## src/rtl/gf_pkg.sv

```systemverilog
// Shared GF(2^m) definitions: default field parameters, the doubling step
// used by serial multipliers, and the sequencer state encoding.
package gf_pkg;
    localparam int GF_WIDTH = 8;
    localparam logic [GF_WIDTH:0] GF_POLY = 9'h11B;
    // Upper bound on field width supported by xtime.
    localparam int GF_MAXW = 32;
    localparam int GF_IDXW = $clog2(GF_MAXW);

    typedef enum logic [1:0] {
        IDLE = 2'd0,
        LOAD = 2'd1,
        MUL  = 2'd2,
        DONE = 2'd3
    } gf_state_t;

    // Multiply by x modulo the polynomial; msb is the field width minus one and
    // poly_low the polynomial without its leading term. Callers truncate the result.
    function automatic logic [GF_MAXW-1:0] xtime(
        input logic [GF_MAXW-1:0] x,
        input logic [GF_MAXW-1:0] poly_low,
        input logic [GF_IDXW-1:0] msb
    );
        logic [GF_MAXW-1:0] r;
        r = x << 1;
        if (x[msb]) begin
            r = r ^ poly_low;
        end
        return r;
    endfunction
endpackage

```

## src/rtl/gf_dot_serial_if.sv

```systemverilog
// Operand/result handshake bundle of the serial GF dot-product unit.
interface gf_dot_serial_if
    import gf_pkg::*;
#(
    parameter int WIDTH = GF_WIDTH
);
    logic             i_start;
    logic             i_valid;
    logic             o_ready;
    logic [WIDTH-1:0] in_1;
    logic [WIDTH-1:0] in_2;
    logic [WIDTH-1:0] out;
    logic             o_done;
    logic             o_busy;

    modport master (
        output i_start, i_valid, in_1, in_2,
        input  o_ready, out, o_done, o_busy
    );

    modport slave (
        input  i_start, i_valid, in_1, in_2,
        output o_ready, out, o_done, o_busy
    );
endinterface

```

## src/rtl/gf_mul_bitserial.sv

```systemverilog
// Bit-serial GF(2^WIDTH) multiplier, b consumed MSB-first over WIDTH cycles.
// out/o_done present the finished product combinationally on the last step.
module gf_mul_bitserial
    import gf_pkg::*;
#(
    parameter int               WIDTH = GF_WIDTH,
    parameter logic [WIDTH:0]   POLY  = GF_POLY
) (
    input  logic             i_clk,
    input  logic             i_rst,
    input  logic             i_start,
    input  logic [WIDTH-1:0] in_1,
    input  logic [WIDTH-1:0] in_2,
    output logic [WIDTH-1:0] out,
    output logic             o_done
);
    localparam int IW = (WIDTH > 1) ? $clog2(WIDTH) : 1;

    logic [WIDTH-1:0] a_reg;
    logic [WIDTH-1:0] b_reg;
    logic [WIDTH-1:0] p_reg;
    logic [WIDTH-1:0] p_next;
    logic [IW-1:0]    bit_idx_reg;
    logic             run_reg;
    logic             last;

    // b is shifted left each step, so its MSB is always b[WIDTH-1-bit_idx].
    always_comb begin
        p_next = WIDTH'(xtime(GF_MAXW'(p_reg), GF_MAXW'(POLY[WIDTH-1:0]), GF_IDXW'(WIDTH - 1)))
                 ^ (b_reg[WIDTH-1] ? a_reg : '0);
    end

    assign last   = run_reg && (bit_idx_reg == IW'(WIDTH - 1));
    assign out    = p_next;
    assign o_done = last;

    always_ff @(posedge i_clk) begin
        if (i_rst) begin
            a_reg       <= '0;
            b_reg       <= '0;
            p_reg       <= '0;
            bit_idx_reg <= '0;
            run_reg     <= 1'b0;
        end else if (i_start) begin
            a_reg       <= in_1;
            b_reg       <= in_2;
            p_reg       <= '0;
            bit_idx_reg <= '0;
            run_reg     <= 1'b1;
        end else if (run_reg) begin
            p_reg       <= p_next;
            b_reg       <= b_reg << 1;
            bit_idx_reg <= bit_idx_reg + IW'(1);
            if (last) begin
                run_reg <= 1'b0;
            end
        end
    end
endmodule

```

## src/rtl/gf_dot_serial.sv

```systemverilog
// Sequential GF(2^WIDTH) dot product: LEN pairs accepted over valid/ready,
// each multiplied bit-serially and XOR-accumulated; result pulses on o_done.
module gf_dot_serial
    import gf_pkg::*;
#(
    parameter int               WIDTH = GF_WIDTH,
    parameter logic [WIDTH:0]   POLY  = GF_POLY,
    parameter int               LEN   = 16
) (
    input  logic           i_clk,
    input  logic           i_rst,
    gf_dot_serial_if.slave bus
);
    localparam int CW = $clog2(LEN + 1);

    gf_state_t        state_reg, state_next;
    logic [CW-1:0]    cnt_reg, cnt_next;
    logic [WIDTH-1:0] acc_reg, acc_next;
    logic [WIDTH-1:0] out_reg;
    logic             done_reg;
    logic             mul_start;
    logic [WIDTH-1:0] mul_out;
    logic             mul_done;

    gf_mul_bitserial #(
        .WIDTH (WIDTH),
        .POLY  (POLY)
    ) u_mul (
        .i_clk   (i_clk),
        .i_rst   (i_rst),
        .i_start (mul_start),
        .in_1    (bus.in_1),
        .in_2    (bus.in_2),
        .out     (mul_out),
        .o_done  (mul_done)
    );

    always_comb begin
        state_next = state_reg;
        cnt_next   = cnt_reg;
        acc_next   = acc_reg;
        mul_start  = 1'b0;
        case (state_reg)
            IDLE: begin
                if (bus.i_start) begin
                    cnt_next   = '0;
                    acc_next   = '0;
                    state_next = LOAD;
                end
            end
            LOAD: begin
                if (bus.i_valid) begin
                    mul_start  = 1'b1;
                    state_next = MUL;
                end
            end
            MUL: begin
                if (mul_done) begin
                    acc_next   = acc_reg ^ mul_out;
                    cnt_next   = cnt_reg + CW'(1);
                    state_next = (cnt_reg == CW'(LEN - 1)) ? DONE : LOAD;
                end
            end
            DONE: begin
                state_next = IDLE;
            end
            default: begin
                state_next = IDLE;
            end
        endcase
    end

    // out/o_done are loaded on entry to DONE so they are valid in the DONE cycle.
    always_ff @(posedge i_clk) begin
        if (i_rst) begin
            state_reg <= IDLE;
            cnt_reg   <= '0;
            acc_reg   <= '0;
            out_reg   <= '0;
            done_reg  <= 1'b0;
        end else begin
            state_reg <= state_next;
            cnt_reg   <= cnt_next;
            acc_reg   <= acc_next;
            done_reg  <= (state_next == DONE);
            if (state_next == DONE) begin
                out_reg <= acc_next;
            end
        end
    end

    assign bus.o_ready = (state_reg == LOAD);
    assign bus.o_busy  = (state_reg != IDLE);
    assign bus.out     = out_reg;
    assign bus.o_done  = done_reg;
endmodule

```

## src/flat_wrapper.sv

```systemverilog
// flat-port wrapper written by rule: the top's interface ports become plain ports
module gf_dot_serial_flat import gf_pkg::*;
#(
    parameter int               WIDTH = GF_WIDTH,
    parameter logic [WIDTH:0]   POLY  = GF_POLY,
    parameter int               LEN   = 16
)
  (i_clk, i_rst, bus_i_start, bus_i_valid, bus_in_1, bus_in_2, bus_o_ready, bus_out, bus_o_done, bus_o_busy);
  gf_dot_serial_if #(.WIDTH(WIDTH)) bus_i ();
  input  logic i_clk;
  input  logic i_rst;
  input wire logic [$bits(bus_i.i_start)-1:0] bus_i_start;
  input wire logic [$bits(bus_i.i_valid)-1:0] bus_i_valid;
  input wire logic [$bits(bus_i.in_1)-1:0] bus_in_1;
  input wire logic [$bits(bus_i.in_2)-1:0] bus_in_2;
  output wire logic [$bits(bus_i.o_ready)-1:0] bus_o_ready;
  output wire logic [$bits(bus_i.out)-1:0] bus_out;
  output wire logic [$bits(bus_i.o_done)-1:0] bus_o_done;
  output wire logic [$bits(bus_i.o_busy)-1:0] bus_o_busy;
  assign bus_i.i_start = bus_i_start;
  assign bus_i.i_valid = bus_i_valid;
  assign bus_i.in_1 = bus_in_1;
  assign bus_i.in_2 = bus_in_2;
  assign bus_o_ready = bus_i.o_ready;
  assign bus_out = bus_i.out;
  assign bus_o_done = bus_i.o_done;
  assign bus_o_busy = bus_i.o_busy;
  gf_dot_serial #(.WIDTH(WIDTH), .POLY(POLY), .LEN(LEN)) u_core (.i_clk(i_clk), .i_rst(i_rst), .bus(bus_i));
endmodule
```

## config.mk

```make
export PLATFORM = asap7
export DESIGN_NAME = gf_dot_serial_flat
export DESIGN_NICKNAME = d
export VERILOG_FILES = /design/src/rtl/gf_pkg.sv /design/src/rtl/gf_dot_serial_if.sv /design/src/rtl/gf_mul_bitserial.sv /design/src/rtl/gf_dot_serial.sv /design/src/flat_wrapper.sv
export SDC_FILE = /design/constraint.sdc
export NUM_CORES = 1
export LEC_CHECK = 0
export BUFFER_PORTS_ARGS = -buffer_cell BUFx2_ASAP7_75t_R
export CAP_MARGIN = 10
export CORE_ASPECT_RATIO = 2
export CORE_MARGIN = 1.2
export CORE_UTILIZATION = 54
export CORNER = TC
export DETAILED_ROUTE_END_ITERATION = 8
export PLACE_DENSITY = 0.76
export SLEW_MARGIN = 20
export SYNTH_ARGS = -nofsm -noshare
export SYNTH_HDL_FRONTEND = slang
export SYNTH_SLANG_ARGS = --single-unit
```

## constraint.sdc

```tcl
# times in ps, capacitances in fF
create_clock -name i_clk -period 360 [get_ports i_clk]
set_input_delay 18 -clock i_clk [delete_from_list [all_inputs] [get_ports i_clk]]
set_output_delay 18 -clock i_clk [all_outputs]
set_load 0.5 [all_outputs]
```

Yosys cells after proc, flatten, opt, wreduce, memory -nomap -nowiden:

Index checks and enable logic that the tools add are counted.

* register bits: 52
* output and inout port bits: 11
* word-level logic and storage cells: 50

* muxes and demuxes: 20
* bitwise gates (word level): 3
* $add $sub $neg: 2
* reduce and logical (&&, ||, !) cells: 7
* eq/ne operators: 8

Operators by type and width (count)
* 8-bit 2-to-1 mux: 5
* 8-bit case mux with 2 select lines: 1
* 8-bit bitwise XOR: 2
* 5-bit 2-to-1 mux: 3
* 5-bit case mux with 2 select lines: 1
* 2-bit 2-to-1 mux: 4
* 2-bit case mux with 4 select lines: 1
* 2-bit equality test, second input constant: 3
* 2-bit nonzero test: 3
* 5-bit by 1-bit adder with 5-bit output, second input constant: 1
* 5-bit by 4-bit equality test with 1-bit output, second input constant: 1
* 1-bit 2-to-1 mux: 5
* 4-bit NOT: 1
* 3-bit by 1-bit adder with 3-bit output, second input constant: 1
* 3-bit equality test, second input constant: 1
* 3-bit AND reduction: 1
* 2-bit by 1-bit equality test with 1-bit output, second input constant: 1
* 2-bit zero test: 1
* 2-bit by 1-bit != test with 1-bit output, second input constant: 1
* 2-bit != test, second input constant: 1
* 2-bit OR reduction: 1
* 1-bit logical AND: 1

Depth between registers and ports, before layout:

Gate-level depths: netlist of run 1.

* depth after elaboration: 6
* mapped depth: 7
* mapped depth without buffers: 5

By module:

From an unflattened synthesis of run 1, not the netlist that was laid out.

* cells, all modules: 319
* area, all modules: 42.544 µm²

By module, submodules not included
* gf_mul_bitserial: area each 22.118 µm², cells an instance 163, seq. area each 8.165 µm², times used 1
* gf_dot_serial: area each 20.427 µm², cells an instance 156, seq. area each 6.998 µm², times used 1

Least setup slack after synthesis of run 1:

No wires, ideal clock.

* kind: register -> register
* from: register u_core.u_mul.run_reg
* to: register u_core.cnt_reg[1]
* path slack: 89.3 ps
* data arrival time: 254.4 ps
* stages on the path, launching flop included: 8
* data required time: 343.6 ps
* cells stage by stage: DFFHQNx1 -> BUFx6f -> OR4x2 -> OR3x1 -> BUFx6f -> OA21x2 -> OR4x1 -> INVx2

* word-level cells in the longest chain between the ends: 3

RTL lines
* from (decl): line gf_mul_bitserial.sv:24 `logic run_reg;`
* from (signal assigned): line gf_mul_bitserial.sv:43 `run_reg <= 1'b0;`
* from (signal assigned): line gf_mul_bitserial.sv:49 `run_reg <= 1'b1;`
* from (signal assigned): line gf_mul_bitserial.sv:55 `run_reg <= 1'b0;`
* 1-bit logical AND: line gf_mul_bitserial.sv:33 `assign last = run_reg && (bit_idx_reg == IW'(WIDTH - 1));`
* 2-bit by 1-bit != test with 1-bit output (no line)
* 3-bit AND reduction (no line)
* to (signal assigned): line gf_dot_serial.sv:83 `cnt_reg <= cnt_next;`
* to (decl): line gf_dot_serial.sv:17 `logic [CW-1:0] cnt_reg, cnt_next;`

Every way passes these cells.
A chain may end at the register's enable or synchronous reset.

Final worst setup path of run 1:

* from: register u_core.u_mul.bit_idx_reg[0]
* to: register u_core.out_reg[7] (netlist: u_core.bus.out[7])

* word-level cells in the longest chain between the ends: 5

RTL lines
* from (decl): line gf_mul_bitserial.sv:23 `logic [IW-1:0] bit_idx_reg;`
* from (signal assigned): line gf_mul_bitserial.sv:53 `bit_idx_reg <= bit_idx_reg + IW'(1);`
* 3-bit equality test *: line gf_mul_bitserial.sv:33
* 1-bit logical AND *: line gf_mul_bitserial.sv:33
* 2-bit 2-to-1 mux: line gf_dot_serial.sv:58 `if (mul_done) begin`
* 2-bit case mux with 4 select lines: line gf_dot_serial.sv:43 `case (state_reg)`
* 2-bit equality test: line gf_dot_serial.sv:86 `if (state_next == DONE) begin`
* to (signal assigned): line gf_dot_serial.sv:87 `out_reg <= acc_next;`
* to (decl): line gf_dot_serial.sv:19 `logic [WIDTH-1:0] out_reg;`

Every way passes the cells marked *; elsewhere a longest branch is shown, timed or not.

==> results of run 1 <==
[power by group through the flow]
stage / registers [µW] / logic (µW) / clock network (µW)
3_5_place_dp: 191 / 43.0 / 0
4_1_cts: 184 / 46.3 / 92.3
3_3_place_gp: 191 / 42.8 / 0
5_1_grt: 184 / 48.6 / 96.3
6_report: 184 / 45.9 / 90.2
2_1_floorplan: 189 / 38.4 / 0
[logic make-up after synthesis]
group                     after synthesis
xor gates and xnor gates               13
DFF                                    52
and+or+nand+nor                       102
AOI/OAI and AO/OA                      69
buffers and inverters                  45
[critical path, cell delays in order, from the launching register on]
cell,delay (ps)
DFFHQNx1_ASAP7_75t_R,72
OR4x2_ASAP7_75t_R,62
AND3x1_ASAP7_75t_R,25
AOI211x1_ASAP7_75t_R,60
NOR3x1_ASAP7_75t_R,55
AO21x1_ASAP7_75t_R,34
[synthesized netlist by cell type]
library cell / instances / area share, %
INVx1_ASAP7_75t_R: 23 / 2.7
AND3x1_ASAP7_75t_R: 14 / 3.3
BUFx3_ASAP7_75t_R: 3 / 0.70
XNOR2x2_ASAP7_75t_R: 8 / 3.4
BUFx2_ASAP7_75t_R: 15 / 2.9
XOR2x2_ASAP7_75t_R: 5 / 2.1
OR4x1_ASAP7_75t_R: 2 / 0.55
NOR3x1_ASAP7_75t_R: 2 / 0.86
NOR2x1_ASAP7_75t_R: 20 / 4.7
AOI211x1_ASAP7_75t_R: 10 / 4.7
AO21x1_ASAP7_75t_R: 21 / 4.9
OR2x2_ASAP7_75t_R: 8 / 1.9
AOI221x1_ASAP7_75t_R: 1 / 0.55
BUFx6f_ASAP7_75t_R: 2 / 0.78
OR4x2_ASAP7_75t_R: 1 / 0.31
OA21x2_ASAP7_75t_R: 9 / 2.5
OAI21x1_ASAP7_75t_R: 7 / 2.2
NAND2x1_ASAP7_75t_R: 20 / 4.7
AOI21x1_ASAP7_75t_R: 1 / 0.31
OA211x2_ASAP7_75t_R: 20 / 6.3
OR3x1_ASAP7_75t_R: 9 / 2.1
INVx2_ASAP7_75t_R: 2 / 0.31
DFFHQNx1_ASAP7_75t_R: 52 / 41
AND2x2_ASAP7_75t_R: 25 / 5.9
NOR3x2_ASAP7_75t_R: 1 / 0.78
[final timing paths]
path / slack (ps) / end
worst max register to register: 47 / u_core.bus.out[7]
worst min-delay path: 5 / u_core.u_mul.a_reg[7]
worst max-delay path: 47 / u_core.bus.out[7]
worst min register to register: 58 / u_core.cnt_reg[3]
[per-layer routing]
layer / vias up / track usage, % / share of wire, %
M1: 1008 / - / -
M2: 1252 / 11.9 / 35
M3: 74 / 15.7 / 55
M4: 20 / 1.85 / 5.3
M5: 0 / 2.92 / 4.6
M6: 0 / 0 / 0
M7: - / 0 / 0
[layout make-up]
type,instances,share of cell area (%)
inverter,25,2.62
clock buffer,7,1.84
multi-input combinational,184,45.2
tap,84,5.71
sequential,52,35.4
timing repair buffer,53,9.22
[stage by stage]
stage	hold WS, ps	power, µW	utilization [%]
detailed placement	53.9	234	61.8
global placement	53.7	234	61.8
floorplan	25.0	228	-
global route	1.46	329	64.8
CTS	3.90	322	64.8
finish	5.02	320	64.8
==> results_dict.tcl, run 1 <==
set metrics [dict create \
    outcome "finished clean" \
    instances_no_fill 405 \
    hpwlAfterDp_um 447 \
    drt_pass1_iterations 3 \
    timing.final.crit_share_pct 86.9 \
    max_slew.worst_pin.slew_ps 130 \
    clkSlewWorstSetupHoldPaths_ps 27 \
    flip_flop_and_latch_count_after_synthesis 52 \
    synth-xor-area-share_pct 5.59 \
    flow.area_growth_from_synthesis_pct 14.8 \
    power.combinational.fraction_pct 14.3 \
    critical_path_required_ps 415 \
    post_synthesis_instance_area_um2 37.3 \
    path_class "reg -> reg" \
    num_antenna_cells 0 \
    cts_sinks 52 \
    start_util_pct 56.4 \
    postCtsSetupBuffers 0 \
    setup_viol 0 \
    net-switching-power_uw 78.4 \
    synth_cells 281 \
    power.clock.fraction_pct 28.2 \
    final_layout_size_suffix_gt1_share_pct 43.3 \
    dp_slack_ps 48.3 \
    detail_route.wirelength.m2_um 207 \
    worstSetupStartpointType "flip-flop" \
    cts_resized 0 \
    multiInputGateArea_um2 19.4 \
    gp_congestion 0.468 \
    holdCritStartpoint "bus_in_1[7]" \
    synthesis.nets 301 \
    maxCapViolations 0 \
    synth_fa_ha_area_share_pct 0 \
    power-per-cell-area_nw_per_um2 7460 \
    hold_path.class "in -> reg" \
    reg2reg_depth 5 \
    postLayoutSetupSlackWorst_ps 47.3 \
    swShare_pct 24.5 \
    dpl_cell_area_um2 40.8 \
    fmax_mhz 3200 \
    cts_tree "built" \
    cts_max_level 2 \
    endpoint_kind "flip-flop" \
    finalInstanceArea_um2 42.9 \
    layout_common_cells "52 x DFFHQNx1_ASAP7_75t_R, 48 x BUFx2_ASAP7_75t_R, 25 x AND2x2_ASAP7_75t_R" \
    crit-reg2reg-launch "u_core.u_mul.bit_idx_reg[0]" \
    numCtsBuffers 5 \
    dominant_combinational_cell_family_by_area_after_synthesis "simple AND/OR/NAND/NOR gates" \
    routed-wl-m3_um 324 \
    placement_rows 42 \
    compound_gate_fraction_of_synth_area_pct 21.4 \
    cp_data_arrival_time_ps 368 \
    leakagePower_uw 0.0391 \
    vias_per_cell 5.81 \
    layout.filler_cells 391 \
    via_count 2354 \
    hold_viol_final 0 \
    boundaryPins 31 \
    max-vdd-ir-drop_mv 5.09 \
    number_of_global_route_vias_before_repair 2432 \
    critPathLaunch "u_core.u_mul.bit_idx_reg[0]" \
    synth.avg_cell_area_um2 0.133 \
    timing.clock.skew_ps 3.27 \
    grt_first_pass_wirelength_mm 1.02 \
    finalCriticalPeriod_ps 313 \
    m4_length_um 31 \
    layout.cells.most_common "DFFHQNx1_ASAP7_75t_R" \
    place_inst 381 \
    drtIter0Drc 28 \
    cts_buffer_depth 2 \
    rsz_0062_raised_after_global_routing "no" \
    cts.hold.buffers_added 17 \
    ys_seq_area_share_pct 40.6 \
    drt-total-wl_um 590 \
    detail-route-antenna-nets 0 \
    clockRootBuffer "BUFx4_ASAP7_75t_R" \
    whs_path_depth 3 \
    power.share.sequential_pct 57.4 \
    globalRoute.totalOverflow 0 \
    wl_per_cell_um 1.46 \
    insertion_delay_of_the_later_clocked_pin_in_the_worst_skew_pair_ps 58 \
    maximum_number_of_pins_on_one_net_before_global_route_repair 24 \
    core_area_um2 66.1 \
    p_int_uw 241 \
    die_footprint_um2 117 \
    layout_nets 341 \
    synth.distinct_cells 25 \
    critical_path_peak_fanout 11 \
    globalRouteTotalUtil_pct 6.73 \
    max_slew_vio_count 0 \
    post_route_setup_tns_ps 0 \
    ff_latch_area_um2 15.2 \
    numPortBuffers 30 \
    die_width_um 8.28 \
    worst_slew_margin_rel_pct 59.4 \
    share_of_synthesized_cell_area_in_and_or_nand_and_nor_gates_pct 25.0 \
    drc 0 \
    yosys_warnings 1 \
    fp.dieH_um 14.2 \
]
Power figures use the tool's default switching activity.
==> inputs of run 2 (changes only) <==
--- a/config.mk
+++ b/config.mk
@@ -8,11 +8,10 @@
 export BUFFER_PORTS_ARGS = -buffer_cell BUFx2_ASAP7_75t_R
 export CAP_MARGIN = 10
 export CORE_ASPECT_RATIO = 2
-export CORE_MARGIN = 1.2
-export CORE_UTILIZATION = 54
+export CORE_UTILIZATION = 46
 export CORNER = TC
 export DETAILED_ROUTE_END_ITERATION = 8
-export PLACE_DENSITY = 0.76
+export PLACE_DENSITY = 0.67
 export SLEW_MARGIN = 20
 export SYNTH_ARGS = -nofsm -noshare
 export SYNTH_HDL_FRONTEND = slang
==> results_dict.tcl, run 2 (synthesis gave the netlist of run 1 again) <==
set metrics [dict create \
    outcome "finished clean" \
    whs_ps 3.69 \
    critPathLaunch "u_core.state_reg[0]" \
    rsz_0062_raised_after_global_routing "no" \
    timing.clock.skew_ps 3.90 \
    post_route_setup_tns_ps 0 \
    cp_data_arrival_time_ps 372 \
    grt_first_pass_wirelength_um 978 \
    holdCritStartpoint "bus_in_1[6]" \
    max-vdd-ir-drop_mv 2.03 \
    layout.filler_cells 438 \
    num_antenna_cells 0 \
    drt_pass1_iterations 2 \
    crit_path_cell_trace "INVx2, AND3x1, AOI211x1, NOR3x1, AO21x1" \
    drc 0 \
    vias_per_cell 5.64 \
    drtIter0Drc 29 \
    insertion_delay_of_the_later_clocked_pin_in_the_worst_skew_pair_ps 58 \
    worstHoldEndpoint "u_core.u_mul.a_reg[6]" \
    final_layout_size_suffix_gt1_share_pct 43.7 \
    finalCriticalPeriod_ps 315 \
    path_class "reg -> reg" \
    boundaryPins 31 \
    globalRouteTotalUtil_pct 6.31 \
    wl_per_cell_um 1.43 \
    layout_common_cells "52 x DFFHQNx1_ASAP7_75t_R, 48 x BUFx2_ASAP7_75t_R, 25 x AND2x2_ASAP7_75t_R" \
    start_util_pct 47.6 \
    worst_r2r_endpoint "u_core.bus.out[0]" \
    cts_max_level 2 \
    fp.dieH_um 14.7 \
    hpwlAfterDp_um 441 \
    flow.area_growth_from_synthesis_pct 15.9 \
    die_width_um 8.37 \
    core_area_um2 78.5 \
    maxCapViolations 0 \
    timing.final.crit_share_pct 87.6 \
    crit-reg2reg-launch "u_core.state_reg[0]" \
    reg2reg_depth 5 \
    postCtsSetupBuffers 0 \
    clockRootBuffer "BUFx4_ASAP7_75t_R" \
    max_slew_vio_count 0 \
    regToRegSetupSlack_ps 45 \
    power-per-cell-area_nw_per_um2 7500 \
    globalRoute.totalOverflow 0 \
    leakagePower_uw 0.0394 \
    whs_path_depth 3 \
    layout.cells.most_common "DFFHQNx1_ASAP7_75t_R" \
    placement_rows 46 \
    layout_nets 342 \
    drt-total-wl_um 593 \
    routed-wl-m3_um 322 \
    cts_sinks 52 \
    maximum_number_of_pins_on_one_net_before_global_route_repair 24 \
    hold_viol_final 0 \
    endpoint_kind "flip-flop" \
    die_footprint_um2 123 \
    hold_path.class "in -> reg" \
    clkSlewWorstSetupHoldPaths_ps 28 \
    highest_layer "M5" \
    via_count 2341 \
    critical-path-top-delay-family "compound AO/OA/AOI/OAI gates" \
    critical_path_peak_fanout 11 \
    max_slew.worst_pin.slew_ps 135 \
    gp_congestion 0.487 \
    biggest_cell_delay_along_the_critical_path_ps 77 \
    worst_path_max_delay_cell "DFFHQNx1_ASAP7_75t_R" \
    numPortBuffers 30 \
    fmax_mhz 3170 \
    ff_latch_area_um2 15.2 \
    numCtsBuffers 5 \
    detail_route.wirelength.m2_um 221 \
    worstSetupStartpointType "flip-flop" \
    setup_viol 0 \
    m4_length_um 28 \
    critical_path_required_ps 417 \
    multiInputGateArea_um2 19.4 \
    worst_slew_margin_rel_pct 57.7 \
    number_of_global_route_vias_before_repair 2256 \
    critical_path.n_buffers_inverters 1 \
    cts_buffer_depth 2 \
    detail-route-antenna-nets 0 \
    cts_tree "built" \
]
-- run 2: cell count changes in the layout (fill, tap and decap cells not counted), sizes merged --
cell  before  now
BUF       60   61
INV       25   26
-- run 2: worst max path at each step --
stage          cells past startpoint           endpoint
5_1_grt                            5  u_core.bus.out[6]
4_1_cts                            5  u_core.bus.out[6]
3_5_place_dp                       5  u_core.bus.out[7]
3_3_place_gp                       5  u_core.bus.out[7]
6_report                           5  u_core.bus.out[0]
2_1_floorplan                      7  u_core.cnt_reg[1]
-- run 2: through the flow --
| step | instances | worst slack, ps | total power [µW] | utilization, % | cell area (µm²) |
|---|---|---|---|---|---|
| after detailed placement | 390 | 47.5 | 234 | 52.5 | 41.2 |
| after CTS | 415 | 43.7 | 327 | 55.1 | 43.3 |
| after global placement | 390 | 57.0 | 234 | 52.5 | 41.2 |
| after floorplan | 281 | 89.3 | 228 | - | 37.3 |
| after global routing | 415 | 28.1 | 334 | 55.1 | 43.3 |
| final | 415 | 44.7 | 325 | 55.1 | 43.3 |
-- run 2: final cells by class --
type,instances,share of cell area [%]
multi-input cells,184,44.8
flip-flops and latches,52,35.1
repair buffers,54,9.34
well taps,92,6.20
inverters,25,2.60
clock buffers,7,1.82
clock inverters,1,0.169
-- run 2: where the power goes --
part           internal [µW]  switching (µW)  leakage, µW  total, µW
Combinational           23.4            22.6       0.0269       46.0
Sequential               178            5.44       0.0115        184
Clock                   40.8            54.1      0.00105       95.0
Total                    242            82.2       0.0394        325
-- run 2: worst min-delay path: stages --
cell	delay, ps
BUFx2_ASAP7_75t_R	15
BUFx2_ASAP7_75t_R	17
OA211x2_ASAP7_75t_R	29
-- run 2: layer usage --
| layer | vias to the layer above | GRT usage, % |
|---|---|---|
| M7 | - | 0 |
| M6 | 0 | 0 |
| M5 | 0 | 2.52 |
| M4 | 22 | 2.10 |
| M3 | 66 | 13.9 |
| M2 | 1242 | 12.0 |
| M1 | 1011 | - |
-- run 2: repair_timing --
action	CTS	global route
resized for setup	0	0
hold buffers	17	0
endpoints found under the hold margin	26	0
